**config.mk**
```make
export PLATFORM = ihp-sg13g2
export DESIGN_NAME = mc_ctrl
export DESIGN_NICKNAME = d
export VERILOG_FILES = /design/src/rtl/mc_ctrl.sv
export SDC_FILE = /design/constraint.sdc
export NUM_CORES = 1
export LEC_CHECK = 0
export BUFFER_PORTS_ARGS = -buffer_cell sg13g2_buf_2
export CAP_MARGIN = 25
export CORE_AREA = 18 18 81 84
export DETAILED_ROUTE_END_ITERATION = 12
export DIE_AREA = 0 0 99 102
export PLACE_DENSITY = 0.51
export SYNTH_ARGS = -nofsm -noshare
export SYNTH_HDL_FRONTEND = slang
export SYNTH_SLANG_ARGS = --single-unit
```
**constraint.sdc**
```tcl
create_clock -name clk -period 1.4 [get_ports clk]
set_input_delay 0.14 -clock clk [delete_from_list [all_inputs] [get_ports clk]]
set_output_delay 0.14 -clock clk [all_outputs]
set_load 0.005 [all_outputs]
```
**src/rtl/mc_ctrl.sv**
```systemverilog
`default_nettype none
// ============================================================================
// Module   : mc_ctrl
// Brief    : Multi-cycle MIPS-subset control unit (FETCH/DECODE/EXEC/MEM/WB).
// Revision : 1.0 - initial release
// ============================================================================
module mc_ctrl (
    input  logic       clk,
    input  logic       reset,
    input  logic [5:0] opcode,
    input  logic [5:0] funct,
    input  logic       zero,
    output logic       PCWr,
    output logic       IRWr,
    output logic       RegWr,
    output logic       MemWr,
    output logic [1:0] EXTop,
    output logic [1:0] ALUop,
    output logic       ALUSrc,
    output logic [1:0] RegDst,
    output logic [1:0] WDsel,
    output logic [1:0] NPCop,
    output logic [2:0] state,
    output logic       done
);

    localparam logic [5:0] c_OP_RTYPE = 6'b000000;
    localparam logic [5:0] c_OP_ORI   = 6'b001101;
    localparam logic [5:0] c_OP_LW    = 6'b100011;
    localparam logic [5:0] c_OP_SW    = 6'b101011;
    localparam logic [5:0] c_OP_BEQ   = 6'b000100;
    localparam logic [5:0] c_OP_LUI   = 6'b001111;
    localparam logic [5:0] c_OP_J     = 6'b000010;
    localparam logic [5:0] c_OP_JAL   = 6'b000011;
    localparam logic [5:0] c_FN_ADDU  = 6'b100001;
    localparam logic [5:0] c_FN_SUBU  = 6'b100011;
    localparam logic [5:0] c_FN_JR    = 6'b001000;

    typedef enum logic [2:0] {
        S_FETCH  = 3'd0,
        S_DECODE = 3'd1,
        S_EXEC   = 3'd2,
        S_MEM    = 3'd3,
        S_WB     = 3'd4
    } state_t;

    state_t r_state;
    state_t w_next;

    logic w_addu, w_subu, w_jr, w_ori, w_lw, w_sw, w_beq, w_lui, w_j, w_jal;
    logic w_pcwr, w_irwr, w_regwr, w_memwr, w_alusrc, w_done;
    logic [1:0] w_extop, w_aluop, w_regdst, w_wdsel, w_npcop;
    // Immediate-path controls shared by EXEC, MEM and WB of one instruction
    logic [1:0] w_imm_ext;
    logic       w_imm_src;

    assign w_addu = (opcode == c_OP_RTYPE) && (funct == c_FN_ADDU);
    assign w_subu = (opcode == c_OP_RTYPE) && (funct == c_FN_SUBU);
    assign w_jr   = (opcode == c_OP_RTYPE) && (funct == c_FN_JR);
    assign w_ori  = (opcode == c_OP_ORI);
    assign w_lw   = (opcode == c_OP_LW);
    assign w_sw   = (opcode == c_OP_SW);
    assign w_beq  = (opcode == c_OP_BEQ);
    assign w_lui  = (opcode == c_OP_LUI);
    assign w_j    = (opcode == c_OP_J);
    assign w_jal  = (opcode == c_OP_JAL);

    assign w_imm_ext = w_lui ? 2'd2 : ((w_lw || w_sw || w_beq) ? 2'd1 : 2'd0);
    assign w_imm_src = w_ori || w_lui || w_lw || w_sw;

    always_ff @(posedge clk or posedge reset) begin
        if (reset) begin
            r_state <= S_FETCH;
        end else begin
            r_state <= w_next;
        end
    end

    always_comb begin
        w_next   = S_FETCH;
        w_pcwr   = 1'b0;
        w_irwr   = 1'b0;
        w_regwr  = 1'b0;
        w_memwr  = 1'b0;
        w_extop  = 2'd0;
        w_aluop  = 2'd0;
        w_alusrc = 1'b0;
        w_regdst = 2'd0;
        w_wdsel  = 2'd0;
        w_npcop  = 2'd0;
        w_done   = 1'b0;
        case (r_state)
            S_FETCH: begin
                w_irwr = 1'b1;
                w_pcwr = 1'b1;
                w_next = S_DECODE;
            end
            S_DECODE: begin
                if (w_j || w_jal) begin
                    w_pcwr  = 1'b1;
                    w_npcop = 2'd2;
                    w_done  = 1'b1;
                    if (w_jal) begin
                        w_regwr  = 1'b1;
                        w_regdst = 2'd2;
                        w_wdsel  = 2'd2;
                    end
                end else if (w_jr) begin
                    w_pcwr  = 1'b1;
                    w_npcop = 2'd3;
                    w_done  = 1'b1;
                end else if (w_addu || w_subu || w_ori || w_lui ||
                             w_lw || w_sw || w_beq) begin
                    w_next = S_EXEC;
                end else begin
                    w_done = 1'b1;
                end
            end
            S_EXEC: begin
                w_extop  = w_imm_ext;
                w_alusrc = w_imm_src;
                w_aluop  = (w_subu || w_beq) ? 2'd1 :
                           ((w_ori || w_lui) ? 2'd2 : 2'd0);
                if (w_beq) begin
                    // Branch resolves here regardless of the comparison result
                    w_pcwr  = zero;
                    w_npcop = 2'd1;
                    w_done  = 1'b1;
                end else if (w_lw || w_sw) begin
                    w_next = S_MEM;
                end else if (w_addu || w_subu || w_ori || w_lui) begin
                    w_next = S_WB;
                end else begin
                    w_done = 1'b1;
                end
            end
            S_MEM: begin
                w_extop  = w_imm_ext;
                w_alusrc = w_imm_src;
                if (w_lw) begin
                    w_next = S_WB;
                end else begin
                    w_memwr = w_sw;
                    w_done  = 1'b1;
                end
            end
            S_WB: begin
                w_extop  = w_imm_ext;
                w_alusrc = w_imm_src;
                w_done   = 1'b1;
                if (w_lw || w_addu || w_subu || w_ori || w_lui) begin
                    w_regwr  = 1'b1;
                    w_wdsel  = w_lw ? 2'd1 : 2'd0;
                    w_regdst = (w_addu || w_subu) ? 2'd1 : 2'd0;
                end
            end
            default: begin
                w_next = S_FETCH;
            end
        endcase
    end

    // Reset masks the decode outputs so FETCH's enables never leak while held
    assign PCWr   = w_pcwr  & ~reset;
    assign IRWr   = w_irwr  & ~reset;
    assign RegWr  = w_regwr & ~reset;
    assign MemWr  = w_memwr & ~reset;
    assign done   = w_done  & ~reset;
    assign ALUSrc = w_alusrc & ~reset;
    assign EXTop  = reset ? 2'd0 : w_extop;
    assign ALUop  = reset ? 2'd0 : w_aluop;
    assign RegDst = reset ? 2'd0 : w_regdst;
    assign WDsel  = reset ? 2'd0 : w_wdsel;
    assign NPCop  = reset ? 2'd0 : w_npcop;
    assign state  = r_state;

endmodule
`default_nettype wire
```
# Yosys cells after proc, flatten, opt, wreduce, memory -nomap -nowiden
# Cells that the tools add are included.
word_totals:
  regBits: 3
  latch_bits: 0
  ramBits: 0
  mem_bits_ro: 0
  inputBits: 15
  output_inout_bits: 19
  elab_cells: 96
  memories: 0
classes:
  add_sub_neg: 0
  n_mul: 0
  div: 0
  order_cmp: 0
  eq_ne: 14
  n_shift: 0
  mux: 51
  bitwise: 7
  n_reduce_logical: 23
ops:
  columns: ["operator", "n"]
  rows:
  - ["2-bit 2-to-1 mux", 17]
  - ["6-bit == test (second input constant)", 4]
  - ["1-bit 2-to-1 mux", 23]
  - ["6-bit by 4-bit == test with 1-bit output (second input constant)", 3]
  - ["1-bit logical OR", 17]
  - ["6-bit by 2-bit == test with 1-bit output (second input constant)", 2]
  - ["3-bit 2-to-1 mux", 4]
  - ["2-bit one-hot mux with 2 select lines", 3]
  - ["3-bit one-hot mux with 4 select lines", 1]
  - ["1-bit AND", 6]
  - ["3-bit by 2-bit == test with 1-bit output (second input constant)", 2]
  - ["6-bit by 3-bit == test with 1-bit output (second input constant)", 1]
  - ["6-bit logical NOT", 1]
  - ["1-bit one-hot mux with 4 select lines", 1]
  - ["3-bit by 1-bit == test with 1-bit output (second input constant)", 1]
  - ["3-bit == test (second input constant)", 1]
  - ["1-bit logical AND", 3]
  - ["3-bit logical NOT", 1]
  - ["1-bit one-hot mux with 3 select lines", 1]
  - ["3-bit OR reduction", 1]
  - ["1-bit one-hot mux with 2 select lines", 1]
  - ["1-bit NOT", 1]

# Longest topological paths before layout
# Gate-level depths: netlist of the first run.
depth:
  depth_word: 13
  mapped_depth: 5
  ltp_nobuf: 5

# Worst setup path before layout of the first run
# Ideal clock, no wire load.
synth_timing:
  path_kind: "reg2out"
  start: "register r_state[0] (netlist: state[0])"
  end: "output port RegWr"
  arrival_ns: 0.847
  required_time_ns: 1.260
  slack_ns: 0.413
  path_stages_with_launch: 6
  path_buffers: 0
  path_cell_list: "dfrbpq_1 nor2b_1 nand2_1 nor4_1 and2_1 or2_1"
synth_via:
  elab_chain_cells: 3
  elab_cells_between_ends: 4
  cone_classes: "2 x eq/ne; 1 x mux; 1 x bitwise"
synth_lines:
  columns: ["element", "line", "source"]
  rows:
  - ["start, declared", "47", "state_t r_state;"]
  - ["start signal, assigned", "75", "r_state <= w_next;"]
  - ["3-bit == test or 3-bit by 1-bit == test with 1-bit output (tied branches)", "92", "case (r_state)"]
  - ["1-bit one-hot mux with 2 select lines *", "92", null]
  - ["1-bit AND *", "166", "assign RegWr = w_regwr & ~reset;"]
  - ["end, declared", "15", "output logic RegWr,"]
# Every way passes the cells marked *; elsewhere a longest branch is shown, timed or not.

# Final worst setup path of the first run
layout_timing:
  start: "register r_state[1] (netlist: state[1])"
  end: "output port done"
layout_via:
  elab_chain_cells: 3
  elab_cells_between_ends: 6
  cone_classes: "4 x eq/ne; 1 x mux; 1 x bitwise"
layout_lines:
  columns: ["element", "line", "source"]
  rows:
  - ["3-bit == test, or another cell as far along", "92", null]
  - ["1-bit one-hot mux with 4 select lines *", "92", null]
  - ["1-bit AND *", "168", "assign done = w_done & ~reset;"]
  - ["end, declared", "24", "output logic done"]
# Marks and branches as above.

==> results of run 1 <==
==> cells in the mapped netlist (all sizes together) <==
cell / instances
nand2: 7
nor2b: 5
or4: 1
nor3: 3
and4: 3
nand4: 2
dfrbpq: 3
nor4: 3
and2: 4
nor2: 10
o21ai: 5
or2: 4
inv: 7
or3: 2
nand3: 2
nand3b: 3
nand2b: 2
a21oi: 10
buf: 1
==> what timing repair did <==
| action | CTS | global route |
|---|---|---|
| setup endpoints to repair | 0 | 4 |
| gates resized for setup | 0 | 1 |
| setup buffers | 0 | 1 |
==> power by group <==
part / switching, uW / total [uW] / internal (uW)
logic: 77.0 / 154 / 77.4
registers: 12.2 / 150 / 138
clock network: 28.0 / 72.1 / 43.9
total: 117 / 377 / 259
==> cell families after synthesis <==
family,after synthesis,share of synthesized area [%]
compound gates,15,16.30
buf+inv,8,5.435
flops,3,17.61
simple gates,51,60.65
==> layout make-up <==
cell class	instances	area (um^2)
fillers	296	2825
multi-input cells	66	653.2
repair buffers	35	313.9
flip-flops and latches	3	147.0
inverters	7	38.10
clock buffers	3	27.22
clock inverters	1	5.443
==> per-stage QoR <==
stage / power [uW] / setup slack [ns] / std cells / utilization, % / hold slack [ns]
after floorplan: 229.5 / 0.4132 / 77 / - / 0.2800
after global placement: 306.4 / 0.1710 / 110 / 28.28 / 0.3102
after detailed placement: 307.2 / 0.1809 / 110 / 28.28 / 0.3060
after CTS: 379.9 / 0.03733 / 114 / 29.10 / 0.2727
after global routing: 406.4 / 0.04468 / 115 / 29.55 / 0.3054
final: 376.7 / 0.1668 / 115 / 29.55 / 0.2751
==> worst max-delay path, delay by kind of cell (launching register included) <==
family	cells	cell delay (ns)
simple gates	3	0.48
flops	1	0.25
compound gates	2	0.13
buf+inv	1	0.10
==> worst paths after layout <==
kind | startpoint | end | slack, ns | depth (start not counted)
max | state[1] | done | 0.17 | 6
min in group asynchronous | reset | state[1] | 0.34 | 2
max in group asynchronous | reset | state[2] | 1.04 | 2
min | opcode[5] | state[0] | 0.28 | 3
min reg2reg | state[2] | state[1] | 0.31 | 1
max reg2reg | state[1] | state[2] | 0.62 | 3
==> per-layer routing <==
metal	vias to the layer above	track usage [%]	share of wire, %
Metal5	-	0	0
Metal4	0	0	1.5
Metal2	272	9.403	54
Metal3	9	5.983	45
Metal1	346	-	-
==> impl_summary.log, run 1 <==
INFO  metric wl_metal4 = 41 um
INFO  metric num_rows = 17
INFO  metric fanout_violations = 0
INFO  metric wl_per_cell = approximately 23 um
INFO  metric cts-root-buf = sg13g2_buf_2
INFO  metric critical_path_required = around 1.3 ns
INFO  metric flip_flop_count_of_the_largest_register_all_copies_and_words_added = 3
INFO  metric die-height = a little over 100 um
INFO  metric hold_violations = 0
INFO  metric routed_wl = between 2000 and 3000 um
INFO  metric vias_per_cell = roughly 5.5
INFO  metric synth_seq_cells = 3
INFO  metric grt_start_max_net_pins = 8
INFO  metric fin_skew = 0.002925 ns
INFO  metric final-setup-viol-count = 0
INFO  metric num-nets-final = around 130
INFO  metric floorplan.initialDensity = a little over a fifth
INFO  metric setup_repair_after_global_routing_missed_its_margin = no
INFO  metric count_of_pins_over_their_slew_limit = 0
INFO  metric ctsLongestPathBuffers = 2
INFO  metric layout.cells.most_common = sg13g2_buf_2
INFO  metric route.detailed.drc = 0
INFO  metric final_gp_congestion = approximately 0.52
INFO  metric worstPathCellList = nor2b_1 > nand2_1 > o21ai_1 > nand3_1 > o21ai_1 > buf_2
INFO  metric number_of_global_route_vias_before_repair = slightly below 700
INFO  metric vdd_drop_max = between 1500 and 2000 uV
INFO  metric postSynthNetCount = 92
INFO  metric worst_setup_path_start_kind = flop
INFO  metric fin_crit_sh = about nine tenths
INFO  metric share_of_yosys_cell_area_claimed_by_the_top_area_cell_type = between 10% and 20%
INFO  metric tritoncts = built
INFO  metric tightestPinTransition = approximately 0.24 ns
INFO  metric dpl.hpwl = 2351 um
INFO  metric tap_cells = 0
INFO  metric flow.area_growth_from_synthesis = 41.96%
INFO  metric highest_attainable_clock_frequency = 810.9 MHz
INFO  metric ant_nets = 0
INFO  metric vias = 627
INFO  metric worstPathMaxFanout = 7
INFO  metric cts.clk_slew.worst_paths = about 0.030 ns
INFO  metric port_buffers = 33
INFO  metric run_status = finished clean
INFO  metric wl_metal2 = between 1000 and 1500 um
INFO  metric power.leakage = 0.1767 uW
INFO  metric synth-warning-count = 1
INFO  metric detail_route.iter0.violations = 62
INFO  metric yosysTopAreaCell = sg13g2_dfrbpq_1
INFO  metric maxCapViolCount = 0
INFO  metric number_of_buffers_inserted_during_clock_tree_synthesis = 3
INFO  metric max_slew_margin = roughly nine tenths
INFO  metric avg_inst_size_synth = 10.84 um^2
INFO  metric detail_route.first_pass.iterations = 4
INFO  metric fin_setup_tns = 0 ns
INFO  metric floorplan.core_area = ~0.0040 mm^2
INFO  metric worst-setup-path-type = reg -> out
INFO  metric cp_common_cell = sg13g2_o21ai_1
INFO  metric globalRouteOverflowTotal = 0
INFO  metric yosysSeqAreaShare = between 15 and 20%
INFO  metric worstPathArrival = 1.09 ns
INFO  metric boundaryPins = 34
INFO  metric power_density_normalized_to_cell_area = between 300 and 400 mW/mm^2
INFO  metric chipWidth = 99 um
INFO  metric most-common-layout-cells = sg13g2_buf_2 (36), sg13g2_nor2_1 (10), sg13g2_a21oi_1 (10)
INFO  metric global_route_wire_length_before_repair = 4197 um
INFO  metric cp-end-kind = primary output
INFO  metric hold_class = in -> reg
INFO  metric grt_util_all_layers = under 10%
INFO  metric placed_cell_area = 0.001134 mm^2
INFO  metric synth_cell_types = 23
INFO  metric critPathSlowestCell = sg13g2_dfrbpq_1
INFO  metric clkSinkCount = 3
INFO  metric cts_max_level = 1
INFO  metric mappedNetlistArea = about 830 um^2
INFO  metric design.die.area = slightly above 0.01 mm^2
INFO  metric design_area = approximately 0.0012 mm^2
INFO  metric dominant_cells_by_area_after_synthesis = sg13g2_dfrbpq_1 (18%), sg13g2_a21oi_1 (11%), sg13g2_nor2_1 (8.7%), sg13g2_nand2_1 (6.1%), sg13g2_nor2b_1 (5.4%)
INFO  metric antenna_violations_before_repair = 0
INFO  metric antenna_cells_inserted = 0
INFO  metric synthesis.instances = 77
INFO  metric ctsHoldBuffers = 0
INFO  metric cpPeakStageDelay = about 0.25 ns
INFO  metric metal3_length = between 1000 and 1500 um
INFO  metric insertion_delay = between 0.1 and 0.15 ns
INFO  metric drive_above_1_share = a little under two fifths
INFO  metric finalCriticalPeriod = 1.233 ns
No activity file was read; power rests on OpenSTA's default activity.
==> run 2: changes to the inputs <==
--- a/config.mk
+++ b/config.mk
@@ -10,7 +10,7 @@
 export CORE_AREA = 18 18 81 84
 export DETAILED_ROUTE_END_ITERATION = 12
 export DIE_AREA = 0 0 99 102
-export PLACE_DENSITY = 0.51
+export PLACE_DENSITY = 0.52
 export SYNTH_ARGS = -nofsm -noshare
 export SYNTH_HDL_FRONTEND = slang
 export SYNTH_SLANG_ARGS = --single-unit
==> constraint.sdc (replaced) <==
create_clock -name clk -period 1 [get_ports clk]
set_input_delay 0.1 -clock clk [delete_from_list [all_inputs] [get_ports clk]]
set_output_delay 0.1 -clock clk [all_outputs]
set_load 0.005 [all_outputs]
==> run 2 against run 1 <==
Effect of this change: the run now ends with negative setup slack unresolved; hold slack gained 0.023 ns; utilization grew 8.0 points; wire length grew 10%; global-route usage grew 0.39 points; setup slack lost 0.28 ns; clock power grew 40%; non-clock buffer count grew 25; final cell count grew 22%; clock skew shrank 0.0026 ns; critical path depth grew 1; critical endpoint is now NPCop[0]; largest cell class unchanged.
==> impl_summary.log, run 2 (synthesized netlist as in run 1, its figures left out) <==
INFO  metric run_status = finished, violations left
INFO  metric failed_checks = negative setup slack
INFO  metric cp-end-kind = primary output
INFO  metric drive_above_1_share = 48.57% (+11 points)
INFO  metric global_route_wire_length_before_repair = 4629 um (+10%)
INFO  metric layout.cells.most_common = sg13g2_buf_2
INFO  metric worst-r2r-cell-count = 5 (+2)
INFO  metric die-height = 102 um (unchanged)
INFO  metric fin_crit_sh = 111.2%
INFO  metric highest_attainable_clock_frequency = around 900 MHz
INFO  metric dpl.hpwl = 2499 um (+6.3%)
INFO  metric worst-setup-path-type = reg -> out
INFO  metric power.share.sequential = 34.1% (-5.8 points)
INFO  metric maxCapViolCount = 0 (unchanged)
INFO  metric critical_path_required = 0.90 ns (-0.36 ns)
INFO  metric rr_endpoint = state[2]
INFO  metric detail_route.first_pass.iterations = 4 (unchanged)
INFO  metric number_of_global_route_vias_before_repair = 758 (+11%)
INFO  metric wl_metal4 = 25 um (-39%)
INFO  metric num-nets-final = 156 (+19%)
INFO  metric hold_violations = 0 (unchanged)
INFO  metric tightestPinTransition = 0.3075 ns (+0.06788 ns)
INFO  metric ctsLongestPathBuffers = 2 (unchanged)
INFO  metric wl_per_cell = 20.91 um (-9.6%)
INFO  metric ant_nets = 0 (unchanged)
INFO  metric worst_setup_path_start_kind = flop
INFO  metric antenna_cells_inserted = 0 (unchanged)
INFO  metric flow.area_growth_from_synthesis = 80.43%
INFO  metric fin_setup_tns = -0.6162 ns (-0.6162 ns)
INFO  metric fanout_violations = 0 (unchanged)
INFO  metric design_area = 0.001506 mm^2 (+27%)
INFO  metric hold_class = in -> reg
INFO  metric wl_metal2 = 1678 um (+17%)
INFO  metric max_slew_margin = 87.74% (-2.7 points)
INFO  metric num_rows = 17 (unchanged)
INFO  metric boundaryPins = 34 (unchanged)
INFO  metric finalNonFillerCells = 140 (+22%)
INFO  metric route.detailed.drc = 0 (unchanged)
INFO  metric hold_path_depth = 4 (+1)
INFO  metric hold_path_startpoint = opcode[5]
INFO  metric clkSinkCount = 3 (unchanged)
INFO  metric floorplan.initialDensity = 20.81% (unchanged)
INFO  metric insertion_delay = 0.13 ns (about the same)
INFO  metric grt_util_all_layers = 4.151% (+0.39 points)
INFO  metric worstPathArrival = 1.01 ns (-0.08 ns)
INFO  metric internal_power = 417.9 uW (+61%)
INFO  metric ctsHoldBuffers = 0 (unchanged)
INFO  metric final_core_util = 37.56% (+8.0 points)
INFO  metric min_to = state[0]
INFO  metric chipWidth = 99 um (unchanged)
INFO  metric fillCellCount = 291 (-1.7%)
INFO  metric metal3_length = 1224 um (+3.3%)
INFO  metric cts_max_level = 1 (unchanged)
INFO  metric worstPathMaxFanout = 3 (-4)
INFO  metric most-common-layout-cells = sg13g2_buf_2 (38), sg13g2_buf_1 (21), sg13g2_nor2_1 (8), sg13g2_inv_1 (8), sg13g2_a21oi_1 (7)
INFO  metric number_of_buffers_inserted_during_clock_tree_synthesis = 3 (unchanged)
INFO  metric flip_flop_count_of_the_largest_register_all_copies_and_words_added = 3 (unchanged)
INFO  metric globalRouteOverflowTotal = 0 (unchanged)
INFO  metric cts.clk_slew.worst_paths = 0.03 ns (about the same)
INFO  metric floorplan.core_area = 0.004010 mm^2 (unchanged)
INFO  metric clockPowerShare = 16.6% (-2.5 points)
INFO  metric power.combinational.fraction = 49.3% (+8.3 points)
INFO  metric vias_per_cell = 5.064 (-7.1%)
INFO  metric detail_route.iter0.violations = 58 (-6.5%)
INFO  metric swShare = 31.11% (about the same)
INFO  metric tritoncts = built
INFO  metric count_of_pins_over_their_slew_limit = 0 (unchanged)
INFO  metric power.leakage = 0.1612 uW (-8.8%)
INFO  metric net-switching-power = 188.7 uW (+61%)
INFO  metric vdd_drop_max = 1905 uV (+13%)
INFO  metric routed_wl = 2928 um (+10%)
INFO  metric tap_cells = 0 (unchanged)
INFO  metric final_critical_path_setup_slack = -0.1122 ns (-0.2790 ns)
INFO  metric cts-root-buf = sg13g2_buf_2
INFO  metric grt_start_max_net_pins = 9 (+1)
INFO  metric r2r_start = state[1]
INFO  metric port_buffers = 33 (unchanged)
INFO  metric final_gp_congestion = 0.5213 (+0.25%)
INFO  metric antenna_violations_before_repair = 0 (unchanged)
INFO  metric worst-r2r-setup-slack = 0.22 ns (-0.40 ns)
INFO  metric fin_skew = 0.0003068 ns (-0.002618 ns)
INFO  metric fin_total_pwr = 606.8 uW (+61%)
INFO  metric setup_repair_after_global_routing_missed_its_margin = yes
INFO  metric vias = 709 (+13%)
INFO  metric placed_cell_area = 0.001285 mm^2 (+13%)
INFO  metric placed_cells = 130 (+18%)
INFO  metric design.die.area = 0.01010 mm^2 (unchanged)
INFO  metric finalCriticalPeriod = between 1 and 1.5 ns
INFO  metric final-setup-viol-count = 10 (+10)
INFO  metric power_density_normalized_to_cell_area = 402.9 mW/mm^2 (+27%)
==> run 2: cell types whose count changed in the layout (fill, tap and decap cells not counted), sizes merged <==
cell and change:
buf +25
==> run 2: area by class of cell <==
cell class	instances	area, um^2	share of cell area [%]
multi-input cells	66	727.6	48.31
repair buffers	60	555.2	36.87
flip-flops and latches	3	152.4	10.12
inverters	7	38.10	2.530
clock buffers	3	27.22	1.807
clock inverters	1	5.443	0.3614
==> run 2: worst max-delay path, cell delays in order (launching register included) <==
cell	delay, ns
sg13g2_dfrbpq_2	0.19
sg13g2_nor2_2	0.09
sg13g2_nand3b_1	0.12
sg13g2_nor4_2	0.16
sg13g2_nand2_2	0.09
sg13g2_buf_1	0.09
sg13g2_a21oi_2	0.05
sg13g2_buf_2	0.09
==> run 2: worst max-delay path by stage <==
| stage | to | startpoint | slack (ns) |
|---|---|---|---|
| floorplan | RegWr | state[0] | 0.05 |
| global placement | PCWr | state[0] | -0.05 |
| detailed placement | PCWr | opcode[4] | -0.06 |
| CTS | PCWr | state[0] | -0.10 |
| global route | NPCop[0] | state[2] | -0.20 |
| finish | NPCop[0] | state[2] | -0.11 |
==> run 2: power by group through the flow <==
| stage | registers [uW] | logic [uW] | clock network, uW |
|---|---|---|---|
| global route | 209 | 333 | 114 |
| CTS | 206 | 287 | 103 |
| finish | 207 | 299 | 101 |
| detailed placement | 202 | 253 | 0 |
| floorplan | 216 | 106 | 0 |
| global placement | 201 | 250 | 0 |
==> run 2: stage by stage <==
stage / hold slack, ns / worst slack [ns]
floorplan: 0.2249 / 0.05325
global placement: 0.3600 / -0.05200
detailed placement: 0.3641 / -0.06293
CTS: 0.2962 / -0.1048
global route: 0.3332 / -0.2012
finish: 0.2978 / -0.1122
==> run 2: repair_timing <==
action / in CTS / in global routing
gates cloned: 0 / 0
gates resized for setup: 15 / 13
setup buffers: 2 / 5
pin swaps: 11 / 6
endpoints found under the setup margin: 13 / 15
==> run 2: metal layers <==
metal / global-route usage (%) / part of all wire (%) / vias to the layer above
Metal5: 0 / 0 / -
Metal4: 0.09403 / 0.85 / 0
Metal1: - / - / 397
Metal3: 6.206 / 42 / 7
Metal2: 10.77 / 57 / 305
==> run 3: changes to the inputs <==
==> constraint.sdc (replaced) <==
create_clock -name clk -period 1 [get_ports clk]
set_input_delay 0.2 -clock clk [delete_from_list [all_inputs] [get_ports clk]]
set_output_delay 0.2 -clock clk [all_outputs]
set_load 0.005 [all_outputs]
==> run 3 against run 2 <==
Effect of this change: the run still ends with negative setup slack unresolved; wire length rose by 9.9%; sequential share of layout area fell by 1.7 points; flip-flop and latch count did not move; clock-buffer cell count did not move; via count rose by 9.7%; sequential power barely moved; largest power group unchanged; design area rose by 20%; critical endpoint is now PCWr; die area did not move; combinational power rose by 14%.
==> impl_summary.log, run 3 (synthesized netlist as in run 1, its figures left out) <==
INFO  metric run_status = finished, violations left
INFO  metric failed_checks = negative setup slack
INFO  metric rr_endpoint = state[2]
INFO  metric insertion_delay = 0.13 ns (about the same)
INFO  metric cts_max_level = 1 (unchanged)
INFO  metric worstPathArrival = 0.98 ns (-0.03 ns)
INFO  metric num-nets-final = 181 (+16%)
INFO  metric routed_wl = 3217 um (+9.9%)
INFO  metric critical_path_required = 0.80 ns (-0.10 ns)
INFO  metric vdd_drop_max = 2091 uV (+9.8%)
INFO  metric tritoncts = built
INFO  metric grt_start_max_net_pins = 9 (unchanged)
INFO  metric globalRouteOverflowTotal = 0 (unchanged)
INFO  metric fin_crit_sh = 118.3% (+7.0 points)
INFO  metric tap_cells = 0 (unchanged)
INFO  metric layout.cells.most_common = sg13g2_buf_2
INFO  metric worst_setup_path_start_kind = input pin
INFO  metric critPathSlowestCell = sg13g2_or2_2
INFO  metric ctsHoldBuffers = 0 (unchanged)
INFO  metric die-height = 102 um (unchanged)
INFO  metric design.die.area = 0.01010 mm^2 (unchanged)
INFO  metric cp.buffers_inverters = 3 (+1)
INFO  metric wl_metal2 = 1973 um (+18%)
INFO  metric r2r_start = state[0]
INFO  metric fin_skew = 0.001360 ns (+0.001053 ns)
INFO  metric cp-end-kind = primary output
INFO  metric wl_metal4 = 0 um (-100%)
INFO  metric antenna_cells_inserted = 0 (unchanged)
INFO  metric hold_slack = 0.3602 ns (+0.06244 ns)
INFO  metric vias = 778 (+9.7%)
INFO  metric hold_violations = 0 (unchanged)
INFO  metric worst-setup-path-type = in -> out
INFO  metric floorplan.core_area = 0.004010 mm^2 (unchanged)
INFO  metric clkSinkCount = 3 (unchanged)
INFO  metric detail_route.iter0.violations = 54 (-6.9%)
INFO  metric power_density_normalized_to_cell_area = 356.7 mW/mm^2 (-11%)
INFO  metric global_route_wire_length_before_repair = 5270 um (+14%)
INFO  metric number_of_global_route_vias_before_repair = 848 (+12%)
INFO  metric vias_per_cell = 4.715 (-6.9%)
INFO  metric critical_path_depth = 8 (+1)
INFO  metric maxCapViolCount = 0 (unchanged)
INFO  metric fanout_violations = 0 (unchanged)
INFO  metric floorplan.initialDensity = 20.81% (unchanged)
INFO  metric fin_total_pwr = 646.6 uW (+6.6%)
INFO  metric final_gp_congestion = 0.5253 (+0.77%)
INFO  metric min_to = state[1]
INFO  metric chipWidth = 99 um (unchanged)
INFO  metric port_buffers = 33 (unchanged)
INFO  metric final_critical_path_setup_slack = -0.1825 ns (-0.07026 ns)
INFO  metric final_core_util = 45.20% (+7.6 points)
INFO  metric tightestPinTransition = 0.2196 ns (-0.08790 ns)
INFO  metric setup_repair_after_global_routing_missed_its_margin = yes
INFO  metric flow.area_growth_from_synthesis = 117.2%
INFO  metric dr.max_layer_used = Metal3
INFO  metric final-setup-viol-count = 17 (+7)
INFO  metric antenna_violations_before_repair = 0 (unchanged)
INFO  metric number_of_buffers_inserted_during_clock_tree_synthesis = 3 (unchanged)
INFO  metric boundaryPins = 34 (unchanged)
INFO  metric cpPeakStageDelay = 0.15 ns (-0.04 ns)
INFO  metric grt_util_all_layers = 4.652% (+0.50 points)
INFO  metric most-common-layout-cells = sg13g2_buf_2 (43), sg13g2_buf_1 (39), sg13g2_nor2_2 (8)
INFO  metric fin_setup_tns = -2.101 ns (-1.485 ns)
INFO  metric route.detailed.drc = 0 (unchanged)
INFO  metric num_rows = 17 (unchanged)
INFO  metric ctsLongestPathBuffers = 2 (unchanged)
INFO  metric metal3_length = 1244 um (+1.6%)
INFO  metric flip_flop_count_of_the_largest_register_all_copies_and_words_added = 3 (unchanged)
INFO  metric cts-root-buf = sg13g2_buf_2
INFO  metric count_of_pins_over_their_slew_limit = 0 (unchanged)
INFO  metric ant_nets = 0 (unchanged)
INFO  metric crit_family = simple AND/OR/NAND/NOR gates
INFO  metric hold_path_depth = 2 (-2)
INFO  metric wl_per_cell = 19.50 um (-6.8%)
INFO  metric power.leakage = 0.1437 uW (-11%)
INFO  metric finalCriticalPeriod = 1.183 ns (+0.07026 ns)
INFO  metric worst-r2r-setup-slack = 0.23 ns (about the same)
INFO  metric worstPathMaxFanout = 4 (+1)
INFO  metric worstPathCellList = buf_16 > or2_2 > buf_8 > nor3_2 > a21oi_1 > or2_1 > a21oi_2 > buf_2
INFO  metric dpl.hpwl = 2680 um (+7.3%)
INFO  metric cts.clk_slew.worst_paths = 0.03 ns (about the same)
INFO  metric hold_class = reg -> reg
INFO  metric hold_path_startpoint = state[2]
INFO  metric worst-r2r-cell-count = 5 (unchanged)
INFO  metric drive_above_1_share = 51.52% (+2.9 points)
INFO  metric max_slew_margin = 91.24% (+3.5 points)
INFO  metric detail_route.first_pass.iterations = 2 (-2)
INFO  metric highest_attainable_clock_frequency = 845.7 MHz (-5.9%)
[run 3: cell count changes in the layout (fill, tap and decap cells not counted), sizes merged]
| cell | delta |
|---|---|
| buf | +25 |
[run 3: cell type report]
type,count,area (um^2)
Clock buffer,3,27.22
Inverter,7,39.92
Clock inverter,1,5.443
Fill cell,286,2197
Multi-Input combinational cell,66,765.7
Sequential cell,3,152.4
Timing Repair Buffer,85,821.9
[run 3: metrics by stage]
step	instances	cell area [um^2]	worst slack, ns
3_5_place_dp	152	1461	-0.2139
4_1_cts	164	1731	-0.1957
6_report	165	1813	-0.1825
2_1_floorplan	77	851.0	-0.03048
3_3_place_gp	152	1461	-0.1915
5_1_grt	165	1813	-0.2522
[run 3: what timing repair did]
action,CTS,global route
setup buffers,10,4
resized for setup,30,16
endpoints found under the setup margin,17,17
cloned,0,0
pin swaps,21,10
[run 3: worst max path at each step]
stage          endpoint  slack, ns  startpoint
2_1_floorplan      PCWr      -0.03   opcode[3]
3_3_place_gp       PCWr      -0.19   opcode[3]
3_5_place_dp       PCWr      -0.21   opcode[3]
4_1_cts            PCWr      -0.20   opcode[1]
5_1_grt           RegWr      -0.25   opcode[3]
6_report           PCWr      -0.18   opcode[1]
[run 3: per-layer routing]
| layer | vias to the layer above | track usage (%) |
|---|---|---|
| Metal1 | 448 | - |
| Metal2 | 330 | 12.55 |
| Metal3 | 0 | 6.652 |
| Metal4 | 0 | 0 |
| Metal5 | - | 0 |
[run 3: where the power goes]
part | total (uW) | internal, uW | switching (uW)
registers | 208 | 198 | 9.90
logic | 340 | 186 | 155
clock network | 98.5 | 61.4 | 37.0
[run 3: worst min-delay path, delay by kind of cell (launching register included)]
| kind | cells | cell delay [ns] |
|---|---|---|
| compound gates | 1 | 0.03 |
| buf+inv | 1 | 0.09 |
| flops | 1 | 0.20 |
